File: src/rtl/pattern_runner.sv
// -----------------------------------------------------------------------------
// pattern_runner
//
// Purpose:
//   Applies stimulus/expect/mask pattern words to a device under test (DUT).
//   Each accepted word is driven onto dut_pi, held for SETTLE_CYCLES cycles,
//   and then the DUT outputs are strobed and compared against the expected
//   response under the compare mask. Failures are counted and reported. The
//   index of the first failure is remembered. A summary (done/pass) is held
//   after the word marked "last" until clear or rst.
//
// Parameters:
//   NINPUTS        width of the DUT primary-input vector
//   NOUTPUTS       width of the DUT primary-output vector
//   SETTLE_CYCLES  cycles between applying inputs and strobing (1..255)
//   CNT_W          width of the pattern / fail counters (saturating)
//
// Ports:
//   clk             single clock, rising edge
//   rst             synchronous active-high reset
//   pat_valid       pattern word offered by the source
//   pat_ready       runner accepts a pattern word this cycle
//   pat_pi          stimulus {ain[1:0], bin[1:0], sel}
//   pat_xpct        expected response {zout[1], zout[0]}
//   pat_mask        per-bit compare enable (1 = compare)
//   pat_last        final pattern of the set
//   clear           leaves DONE and zeroes results (ignored elsewhere)
//   dut_pi          registered drive to the DUT inputs
//   dut_po          DUT outputs
//   err_valid       pulse during a failing strobe cycle
//   err_bits        masked mismatch bits, valid while err_valid=1
//   fail_count      number of failing patterns
//   pat_count       number of strobed patterns
//   first_fail_idx  0-based index of the first failing pattern
//   first_fail_vld  first_fail_idx holds a valid index
//   done            pattern set complete
//   pass            done with zero failures
// -----------------------------------------------------------------------------
module pattern_runner #(
    parameter int NINPUTS       = 5,
    parameter int NOUTPUTS      = 2,
    parameter int SETTLE_CYCLES = 4,
    parameter int CNT_W         = 16
) (
    input  logic                clk,
    input  logic                rst,
    input  logic                pat_valid,
    output logic                pat_ready,
    input  logic [NINPUTS-1:0]  pat_pi,
    input  logic [NOUTPUTS-1:0] pat_xpct,
    input  logic [NOUTPUTS-1:0] pat_mask,
    input  logic                pat_last,
    input  logic                clear,
    output logic [NINPUTS-1:0]  dut_pi,
    input  logic [NOUTPUTS-1:0] dut_po,
    output logic                err_valid,
    output logic [NOUTPUTS-1:0] err_bits,
    output logic [CNT_W-1:0]    fail_count,
    output logic [CNT_W-1:0]    pat_count,
    output logic [CNT_W-1:0]    first_fail_idx,
    output logic                first_fail_vld,
    output logic                done,
    output logic                pass
);

    typedef enum logic [1:0] {
        ST_IDLE   = 2'd0,
        ST_SETTLE = 2'd1,
        ST_STROBE = 2'd2,
        ST_DONE   = 2'd3
    } state_t;

    // Counter load value: the counter reaching zero marks the final settle
    // cycle, so a load of SETTLE_CYCLES-1 gives exactly SETTLE_CYCLES cycles.
    localparam logic [7:0]       SETTLE_LOAD = 8'(SETTLE_CYCLES - 1);
    localparam logic [CNT_W-1:0] CNT_MAX     = '1;

    state_t              r_state;
    logic [7:0]          r_cnt;
    logic [NOUTPUTS-1:0] r_xpct;
    logic [NOUTPUTS-1:0] r_mask;
    logic                r_last;
    logic [NINPUTS-1:0]  r_dut_pi;
    logic                r_pat_ready;
    logic [CNT_W-1:0]    r_fail_count;
    logic [CNT_W-1:0]    r_pat_count;
    logic [CNT_W-1:0]    r_first_fail_idx;
    logic                r_first_fail_vld;
    logic                r_done;
    logic                r_pass;

    logic [NOUTPUTS-1:0] w_mism;
    logic                w_fail;
    logic                w_err_valid;
    logic [NOUTPUTS-1:0] w_err_bits;
    logic [CNT_W-1:0]    w_fail_next;

    // Saturating increment: holds at all-ones instead of wrapping.
    function automatic logic [CNT_W-1:0] sat_inc(input logic [CNT_W-1:0] v);
        logic [CNT_W-1:0] res;
        if (v == CNT_MAX) begin
            res = v;
        end else begin
            res = v + CNT_W'(1);
        end
        return res;
    endfunction

    // Strobe compare. Masking with AND forces don't-care bits to 0 even when
    // the DUT drives X/Z there, so they can never flag a failure. The error
    // pulse is combinational so it lines up with the strobe cycle itself,
    // and rst suppresses it so a reset mid-strobe emits nothing.
    always_comb begin
        w_mism      = (dut_po ^ r_xpct) & r_mask;
        w_fail      = |w_mism;
        w_err_valid = 1'b0;
        w_err_bits  = '0;
        w_fail_next = r_fail_count;
        if ((r_state == ST_STROBE) && !rst && w_fail) begin
            w_err_valid = 1'b1;
            w_err_bits  = w_mism;
        end else begin
            w_err_valid = 1'b0;
            w_err_bits  = '0;
        end
        if (w_fail) begin
            w_fail_next = sat_inc(r_fail_count);
        end else begin
            w_fail_next = r_fail_count;
        end
    end

    // Runner FSM with all result registers and registered handshake/status.
    always_ff @(posedge clk) begin
        if (rst) begin
            r_state          <= ST_IDLE;
            r_cnt            <= 8'd0;
            r_xpct           <= '0;
            r_mask           <= '0;
            r_last           <= 1'b0;
            r_dut_pi         <= '0;
            r_pat_ready      <= 1'b1;
            r_fail_count     <= '0;
            r_pat_count      <= '0;
            r_first_fail_idx <= '0;
            r_first_fail_vld <= 1'b0;
            r_done           <= 1'b0;
            r_pass           <= 1'b0;
        end else begin
            case (r_state)
                ST_IDLE: begin
                    if (pat_valid && r_pat_ready) begin
                        r_dut_pi    <= pat_pi;
                        r_xpct      <= pat_xpct;
                        r_mask      <= pat_mask;
                        r_last      <= pat_last;
                        r_cnt       <= SETTLE_LOAD;
                        r_pat_ready <= 1'b0;
                        r_state     <= ST_SETTLE;
                    end else begin
                        r_pat_ready <= 1'b1;
                    end
                end
                ST_SETTLE: begin
                    if (r_cnt == 8'd0) begin
                        r_state <= ST_STROBE;
                    end else begin
                        r_cnt <= r_cnt - 8'd1;
                    end
                end
                ST_STROBE: begin
                    r_pat_count <= sat_inc(r_pat_count);
                    r_fail_count <= w_fail_next;
                    // Index is the pre-increment pattern count.
                    if (w_fail && !r_first_fail_vld) begin
                        r_first_fail_idx <= r_pat_count;
                        r_first_fail_vld <= 1'b1;
                    end
                    if (r_last) begin
                        r_done      <= 1'b1;
                        r_pass      <= (w_fail_next == '0);
                        r_pat_ready <= 1'b0;
                        r_state     <= ST_DONE;
                    end else begin
                        r_pat_ready <= 1'b1;
                        r_state     <= ST_IDLE;
                    end
                end
                ST_DONE: begin
                    // dut_pi intentionally keeps its last value across clear.
                    if (clear) begin
                        r_fail_count     <= '0;
                        r_pat_count      <= '0;
                        r_first_fail_idx <= '0;
                        r_first_fail_vld <= 1'b0;
                        r_done           <= 1'b0;
                        r_pass           <= 1'b0;
                        r_pat_ready      <= 1'b1;
                        r_state          <= ST_IDLE;
                    end else begin
                        r_pat_ready <= 1'b0;
                    end
                end
                default: begin
                    r_pat_ready <= 1'b1;
                    r_state     <= ST_IDLE;
                end
            endcase
        end
    end

    assign pat_ready      = r_pat_ready;
    assign dut_pi         = r_dut_pi;
    assign err_valid      = w_err_valid;
    assign err_bits       = w_err_bits;
    assign fail_count     = r_fail_count;
    assign pat_count      = r_pat_count;
    assign first_fail_idx = r_first_fail_idx;
    assign first_fail_vld = r_first_fail_vld;
    assign done           = r_done;
    assign pass           = r_pass;

endmodule

File: config.mk
export PLATFORM = asap7
export DESIGN_NAME = pattern_runner
export DESIGN_NICKNAME = d
export VERILOG_FILES = /design/src/rtl/pattern_runner.sv
export SDC_FILE = /design/constraint.sdc
export NUM_CORES = 1
export LEC_CHECK = 0
export BUFFER_PORTS_ARGS = -buffer_cell BUFx4_ASAP7_75t_R
export CORE_UTILIZATION = 57
export CORNER = BC
export CTS_BUF_LIST = BUFx8_ASAP7_75t_R BUFx16f_ASAP7_75t_R
export DETAILED_ROUTE_END_ITERATION = 8
export PLACE_DENSITY = 0.81
export SLEW_MARGIN = 20
export SYNTH_ARGS = -nofsm -noshare
export SYNTH_HDL_FRONTEND = slang
export SYNTH_SLANG_ARGS = --single-unit
export TNS_END_PERCENT = 10
File: constraint.sdc
# times in ps, capacitances in fF
create_clock -name clk -period 290 [get_ports clk]
set_clock_uncertainty 20 [all_clocks]
set_input_delay 43.5 -clock clk [delete_from_list [all_inputs] [get_ports clk]]
set_output_delay 43.5 -clock clk [all_outputs]
set_load 5 [all_outputs]
After elaboration in Yosys (flattened, before gate mapping) --
Cells that the tools add are included. Widths: inputs -> output; s select.
Storage, ports and cells: flip-flop bits (word level) 72, bits of input ports 16, output and inout port bits 60
Operators by class: add/subtract/negate cells 3, equal/unequal tests 12, muxes and demuxes 29, bitwise operators 2, reductions and logical operators 20
Operator list (number):
- $pmux 16 s2 | 3
- $mux 16 | 5
- $add 16x1->16 const B | 2
- $eq 16x16->1 const B | 2
- $logic_not 16->1 | 1
- $mux 8 | 2
- $pmux 8 s2 | 1
- $reduce_and 3->1 | 5
- $ne 2x2->1 const B | 6
- $mux 2 | 5
- $logic_not 8->1 | 1
- $mux 1 | 8
- $pmux 2 s4 | 1
- $sub 8x1->8 const B | 1
- $pmux 1 s2 | 3
- $eq 2x2->1 const B | 2
- $logic_and 1x1->1 | 4
- $reduce_and 2->1 | 2
- $reduce_bool 2->1 | 2
- $pmux 1 s3 | 1
- $reduce_bool 3->1 | 1
- $and 2x2->2 | 1
- $eq 2x1->1 const B | 1
- $logic_not 1->1 | 2
- 4 further kinds | 4

Logic depth before layout (Yosys ltp) --
Gate-level depths: netlist of run 1.
word-level depth 7, depth in mapped cells 8

Worst setup path before layout of run 1 --
No wires, ideal clock.
kind register to output, from register r_xpct[1], to output err_bits[0], arrival time 180.9 ps, data required time 226.5 ps, path slack 45.6 ps, cell stages (with the launch flop) 6, buffers on the path 1, path through DFFHQNx1 XNOR2x2 AO22x1 BUFx2 AND3x1 AND3x1
Between the ends: cells in the longest elaborated chain, start to end 5
Ends and longest elaborated chain:
- start: declaration | RTL line 80 | logic [NOUTPUTS-1:0] r_xpct;
- start signal: assignment | RTL line 154 | r_xpct <= pat_xpct;
- $xor 2x2->2 | RTL line 114 | w_mism = (dut_po ^ r_xpct) & r_mask;
- $and 2x2->2 | RTL line 114
- $reduce_or 2->1 | RTL line 115 | w_fail = |w_mism;
- $logic_and 1x1->1 | RTL line 119 | if ((r_state == ST_STROBE) && !rst && w_fail) begin
- $mux 2 | RTL line 119
- end: declaration | RTL line 57 | output logic [NOUTPUTS-1:0] err_bits,
Every way passes these cells.

Worst setup path in the final report of run 1 --
Ends and elaborated chain as after synthesis.

==> results.md, run 1 <==
- Clk Tree Root Cell: BUFx8
- YS warnings: 1
- Layout cell share with drive strength beyond 1: 34.81%
- Antenna-violating nets left: 0
- Setup Total Neg Slack: 0 ps
- Critical Path Fanout Max: 12
- Antenna cells: 0
- Core occupancy in the finished layout: 68.69%
- Vias in the first global route: 4,184
- Num Clock Sinks: between 70 and 80
- Cells after Synth: 491
- Syn_nets: 507
- First-pass GRT wire length: 1908 um
- Netlist Area Pre-Place: 58.71 um^2
- Worst min-delay path class: in -> reg
- M3 WL: 558 um
- Most frequent cell after synthesis: INVx1
- CTS Buf Count: 9
- CP Capture Type: output port
- Synth top area share: 35.76%
- 1st-iter DRT viols: approximately 110
- GR Overflow Total: 0
- I/O pins: 76
- M2 Wirelength: 452 um
- Die Area: ~150 um^2
- I/O Buffers: 75
- Clock Latency Late Sink: 40 ps
- Tmin final: 276.5 ps
- Initial Util: between 50% and 60%
- Via density per instance: 6.954
- MaxCap Viol Count: 0
- Outcome: completed
- Cell Pwr Density: 14,620 nW/um^2
- Post-synth top area cell: DFFHQNx1
- RSZ-0062 raised after global routing: no
- Detail Placement HPWL: 844.8 um
- CP delay by family, top: simple AND/OR/NAND/NOR gates
- Critical path type: reg -> out
- Fin crit share: 95.33%
- FP Rows: 37
- Endpoints failing setup: 0
- Residual DRC count: 0
- Layout area overhead: 18.03%
- Leakage: roughly 0.047 uW
- Fin nets: 574
- TritonCTS clock tree: done
- DRT Wirelength: 1153 um
- Area contributors post-synth: DFFHQNx1 (36%), OA21x2 (6.4%), OR3x1 (6.4%)
- Worst path max stage delay: 43 ps
- Final Max Slew Viols: 0
- Critical Path RT: 227 ps
- Register area share after synthesis: 35.76%
- Synthesized area per cell: between 0.1 and 0.15 um^2
- Main synth FF type: DFFHQNx1
- Worst-path cell chain: XNOR2x2 -> AO22x2 -> AND3x1 -> AND3x1 -> BUFx4
- Drt first pass iters: 4
- Via count: 4,430
- Worst slew pin tran: 90.44 ps
- Die height: 12.15 um
- Placer Congestion: 0.5647
- Area of the core: 100.9 um^2
- Max-Slew Margin vs Limit: between 70% and 80%
- Slowest CP cell: DFFHQNx1
- Hold Violations, Final: 0
- Buf+Inv Stages, Crit Path: 1
- Post-synth cell types: 36
- Cts hold-fix bufs: 0
- Async set-or-reset flop fraction in the synthesized netlist: 0%
- Hold Slack: ~8.5 ps
- Placed cell area: between 60 and 70 um^2
- Synth top cells by count: INVx1 (74), DFFHQNx1 (72), OR3x1 (43), OA21x2 (37), AO21x1 (33)
- CP Launch Type: flip-flop
- Worst vdd ir: 4.176 mV
- Routed wl M4: a little over 100 um
- Wire length per cell: 1.810 um
- GRT Total Usage: 9.699%
- Crit path DAT: between 200 and 250 ps
- Fin area: between 60 and 70 um^2
- Die Span X: 12.15 um
- Synth Register Bits: 72
- Max H-tree Level: 3
- CTS max path bufs: 2
- Fmax: 3.617 GHz
- Most used cell, CP: AND3x1
- Pin count of the biggest net entering global routing: 27
- Reg clk slew, reported paths: 12 ps
-- metrics by stage --
step                worst slack, ps  cells  power, uW
floorplan                     45.62    491      665.6
global placement              22.93    621      690.8
detailed placement            20.07    621      694.8
CTS                           13.41    637       1015
global route                  6.610    637       1040
finish                        13.53    637       1013
-- sequential cells by signal, indices dropped and copies added (netlist names) --
register / cells
first_fail_vld: 1
dut_pi: 5
r_state: 2
r_xpct: 2
done: 1
pat_count: 16
r_last: 1
pass: 1
fail_count: 16
r_cnt: 8
first_fail_idx: 16
pat_ready: 1
r_mask: 2
-- cells in the final DEF (no fill, tap or decap), types with 2 or more instances in the layout --
cell type	count
XNOR2x2	4
AO32x1	3
AND2x2	15
BUFx8	10
AOI21x1	26
DFFHQNx1	72
AOI211x1	3
OA31x2	2
NAND2x1	24
BUFx3	9
BUFx4	75
AND4x1	2
OR2x2	20
INVx1	77
NOR2x1	28
OR5x1	3
OR3x1	43
OA211x2	16
AO21x1	33
AND3x1	16
INVx2	2
AND5x1	4
OA21x2	37
OAI22x1	7
OAI21x1	7
OR4x1	13
-- kinds of logic after synthesis --
logic type      share of synthesized area, %
flops                                  35.76
simple gates                           27.29
buf+inv                                9.511
compound gates                         26.35
xor+xnor                               1.093
-- worst paths after layout --
kind,start,end,slack (ps),cells after the start
setup / recovery,r_xpct[1],err_bits[0],14,5
hold / removal,pat_xpct[0],r_xpct[0],8,2
setup reg to reg,pat_count[1],pat_count[2],45,6
hold reg to reg,first_fail_vld,first_fail_vld,20,1
-- what timing repair did --
item | CTS | global route
endpoints found under the setup margin | 2 | 0
setup buffers | 0 | 0
resized for setup | 1 | 0
-- final cells by class --
type	count	area [um^2]
Multi-Input combinational cell	317	32.15
Tap cell	74	2.158
Timing Repair Buffer	84	8.442
Fill cell	552	31.58
Sequential cell	72	21.00
Clock inverter	5	0.2479
Inverter	74	3.237
Clock buffer	11	2.070
-- metal layers --
| layer | vias to the layer above | GRT usage [%] | share of wire [%] |
|---|---|---|---|
| M1 | 1802 | - | - |
| M2 | 2317 | 21.70 | 39 |
| M3 | 261 | 19.27 | 48 |
| M4 | 50 | 3.117 | 8.8 |
| M5 | 0 | 3.391 | 3.5 |
| M6 | 0 | 0 | 0 |
| M7 | - | 0 | 0 |
-- power by group --
part           leakage [uW]  switching, uW  internal (uW)
combinational        0.0335            139            105
clock               0.00196            137            191
sequential           0.0118           23.3            417
total                0.0472            300            713
Note: power is estimated with default switching activity, not from simulation.
==> run 2: changes to the inputs <==
--- a/config.mk
+++ b/config.mk
@@ -5,12 +5,13 @@
 export SDC_FILE = /design/constraint.sdc
 export NUM_CORES = 1
 export LEC_CHECK = 0
-export BUFFER_PORTS_ARGS = -buffer_cell BUFx4_ASAP7_75t_R
-export CORE_UTILIZATION = 57
+export BUFFER_PORTS_ARGS = -buffer_cell BUFx3_ASAP7_75t_R
+export CORE_UTILIZATION = 52
 export CORNER = BC
 export CTS_BUF_LIST = BUFx8_ASAP7_75t_R BUFx16f_ASAP7_75t_R
 export DETAILED_ROUTE_END_ITERATION = 8
-export PLACE_DENSITY = 0.81
+export PLACE_DENSITY = 0.78
+export SETUP_SLACK_MARGIN = 20.0
 export SLEW_MARGIN = 20
 export SYNTH_ARGS = -nofsm -noshare
 export SYNTH_HDL_FRONTEND = slang
==> constraint.sdc (replaced) <==
# times in ps, capacitances in fF
create_clock -name clk -period 230 [get_ports clk]
set_clock_uncertainty 20 [all_clocks]
set_input_delay 34.5 -clock clk [delete_from_list [all_inputs] [get_ports clk]]
set_output_delay 34.5 -clock clk [all_outputs]
set_load 5 [all_outputs]
==> run 2 against run 1 <==
The flow now finishes with violations (negative setup slack). Hold slack lost 6.1 ps. Design area grew 6.6%. Largest cell class unchanged. Via count up 5.8%. Sequential share of layout area shrank 1.9 points. Die area increased by 8.0%. Core utilization down 2.4 points. First-iteration DRC count is 5.7% lower. Clock-buffer cell count grew 2. Global-route usage fell by 0.24 points. Highest routed layer unchanged. Combinational power rose by 46%. Total power grew 34%.
==> results.md, run 2 (synthesized netlist as in run 1, its figures left out) <==
- Outcome: finished with violations
- Failing checks: negative setup slack
- Clk Tree Root Cell: BUFx8
- Setup slack after layout: -15.60 ps
- R2r worst-path depth: 9
- M2 Wirelength: about 480 um
- CTS Buf Count: 9
- Worst slew pin tran: 132.5 ps
- GRT Total Usage: under 10%
- Most common cell after layout, fill and taps aside: BUFx3
- Clock power share: between 30% and 40%
- I/O pins: 76
- Cell Pwr Density: ~18,000 nW/um^2
- Tmin final: 245.6 ps
- CP Capture Type: output port
- Area of the core: ~110 um^2
- GR Overflow Total: 0
- Power share of the combinational group: a little over a quarter
- I/O Buffers: 75
- Detail Placement HPWL: 884.9 um
- Wire length per cell: 1.749 um
- Max H-tree Level: 3
- Via count: 4,688
- Crit path DAT: 191 ps
- Layout area overhead: 25.87%
- Sequential Power Share: 40.6%
- Worst vdd ir: 6.612 mV
- Num Clock Sinks: 72
- Critical Path Fanout Max: 3
- Fillcell total: about 600
- Cell-internal power: 970.5 uW
- Sw Share: 28.64%
- MaxCap Viol Count: 0
- Psw: 389.6 uW
- Final Max Slew Viols: 0
- Setup Total Neg Slack: -118.5 ps
- Routed wl M4: 100 um
- Reg-to-reg slack, setup: -6 ps
- DR top layer: M5
- Placer Congestion: 0.5619
- Via density per instance: 6.755
- Worst min-delay path class: in -> reg
- Endpoints failing setup: 20
- Pin count of the biggest net entering global routing: 45
- Initial Util: between 50% and 60%
- Drt first pass iters: 4
- First-pass GRT wire length: 2009 um
- Commonest non-fill, non-tap cells in the layout: BUFx3 (124), INVx1 (74), DFFHQNx1 (71)
- Layout cell share with drive strength beyond 1: 41.88%
- CTS max path bufs: 2
- Residual DRC count: 0
- Fin crit share: 106.8%
- Clock Latency Late Sink: 40 ps
- Vias in the first global route: about 4,400
- Fmax: 4.072 GHz
- Die Span X: around 13 um
- Hold path depth: 3
- M3 WL: between 500 and 600 um
- Die height: 12.63 um
- Fin nets: 627
- Leakage: 0.05478 uW
- Antenna-violating nets left: 0
- Max-Slew Margin vs Limit: between 50% and 60%
- Critical Path RT: 176 ps
- Core occupancy in the finished layout: between 60% and 70%
- Die Area: between 150 and 200 um^2
- TritonCTS clock tree: done
- Hold Violations, Final: 0
- Reg clk slew, reported paths: 12 ps
- DRT Wirelength: 1214 um
- FP Rows: 39
- CP Launch Type: flip-flop
- 1st-iter DRT viols: 100
- RSZ-0062 raised after global routing: yes
- Critical path type: reg -> out
- Antenna cells: 0
[run 2: cell types whose count changed in the layout (fill, tap and decap cells not counted), moves of 2 or more]
cell,delta
BUFx3,+115
AND3x1,-2
INVx1,-3
BUFx4,-75
OR4x1,-2
BUFx8,+2
BUFx2,+5
OR4x2,+2
BUFx6f,+8
[run 2: path summary, 6_finish.rpt]
path,from,end
worst max register to register,r_xpct[0],first_fail_idx[8]
worst min register to register,first_fail_vld,first_fail_vld
worst max-delay path,r_xpct[0],err_bits[0]
worst min-delay path,clear,pat_count[15]
[run 2: worst max-delay path, cell delays in order, from the launching register on]
cell and delay, ps:
DFFHQNx1 41, XNOR2x2 24, AO22x2 16, BUFx6f 12, AND3x4 20, AND3x1 19, BUFx3 17
[run 2: power by group through the flow]
| stage | clock network, uW | registers, uW | logic, uW |
|---|---|---|---|
| floorplan | 0 | 563 | 276 |
| global placement | 0 | 567 | 328 |
| detailed placement | 0 | 567 | 332 |
| CTS | 453 | 552 | 352 |
| global route | 468 | 554 | 373 |
| finish | 450 | 552 | 358 |
[run 2: per-stage QoR]
step / instances / instance area (um^2) / worst slack [ps] / hold slack, ps / power, uW
after CTS: 693 / 73.69 / -16.12 / 0.8376 / 1356
after global placement: 665 / 69.84 / 1.726 / 18.38 / 895.1
final: 694 / 73.91 / -15.60 / 2.397 / 1360
after floorplan: 491 / 58.71 / -11.00 / 17.16 / 839.3
after global routing: 694 / 73.91 / -21.75 / 1.690 / 1395
after detailed placement: 665 / 69.84 / 0.5639 / 18.89 / 899.3
[run 2: final cells by class]
class / instances / area (um^2) / share of cell area [%]
Clock buffer: 13 / 2.420 / 3.275
Tap cell: 78 / 2.274 / 3.078
Inverter: 74 / 3.266 / 4.419
Clock inverter: 3 / 0.1458 / 0.1973
Timing Repair Buffer: 137 / 12.38 / 16.75
Multi-Input combinational cell: 317 / 32.41 / 43.85
Sequential cell: 72 / 21.01 / 28.43
[run 2: timing repair]
| item | in CTS | in global routing |
|---|---|---|
| gates cloned | 0 | 0 |
| endpoints found under the hold margin | 6 | 0 |
| setup buffers | 7 | 1 |
| endpoints found under the setup margin | 59 | 54 |
| hold buffers | 5 | 0 |
| gates resized for setup | 10 | 5 |
| pin swaps | 43 | 47 |
[run 2: routing by layer]
metal  vias to the layer above  track usage, %
M1                        1908               -
M2                        2472           21.02
M3                         254           18.76
M4                          54           3.133
M5                           0           3.364
M6                           0               0
M7                           -               0
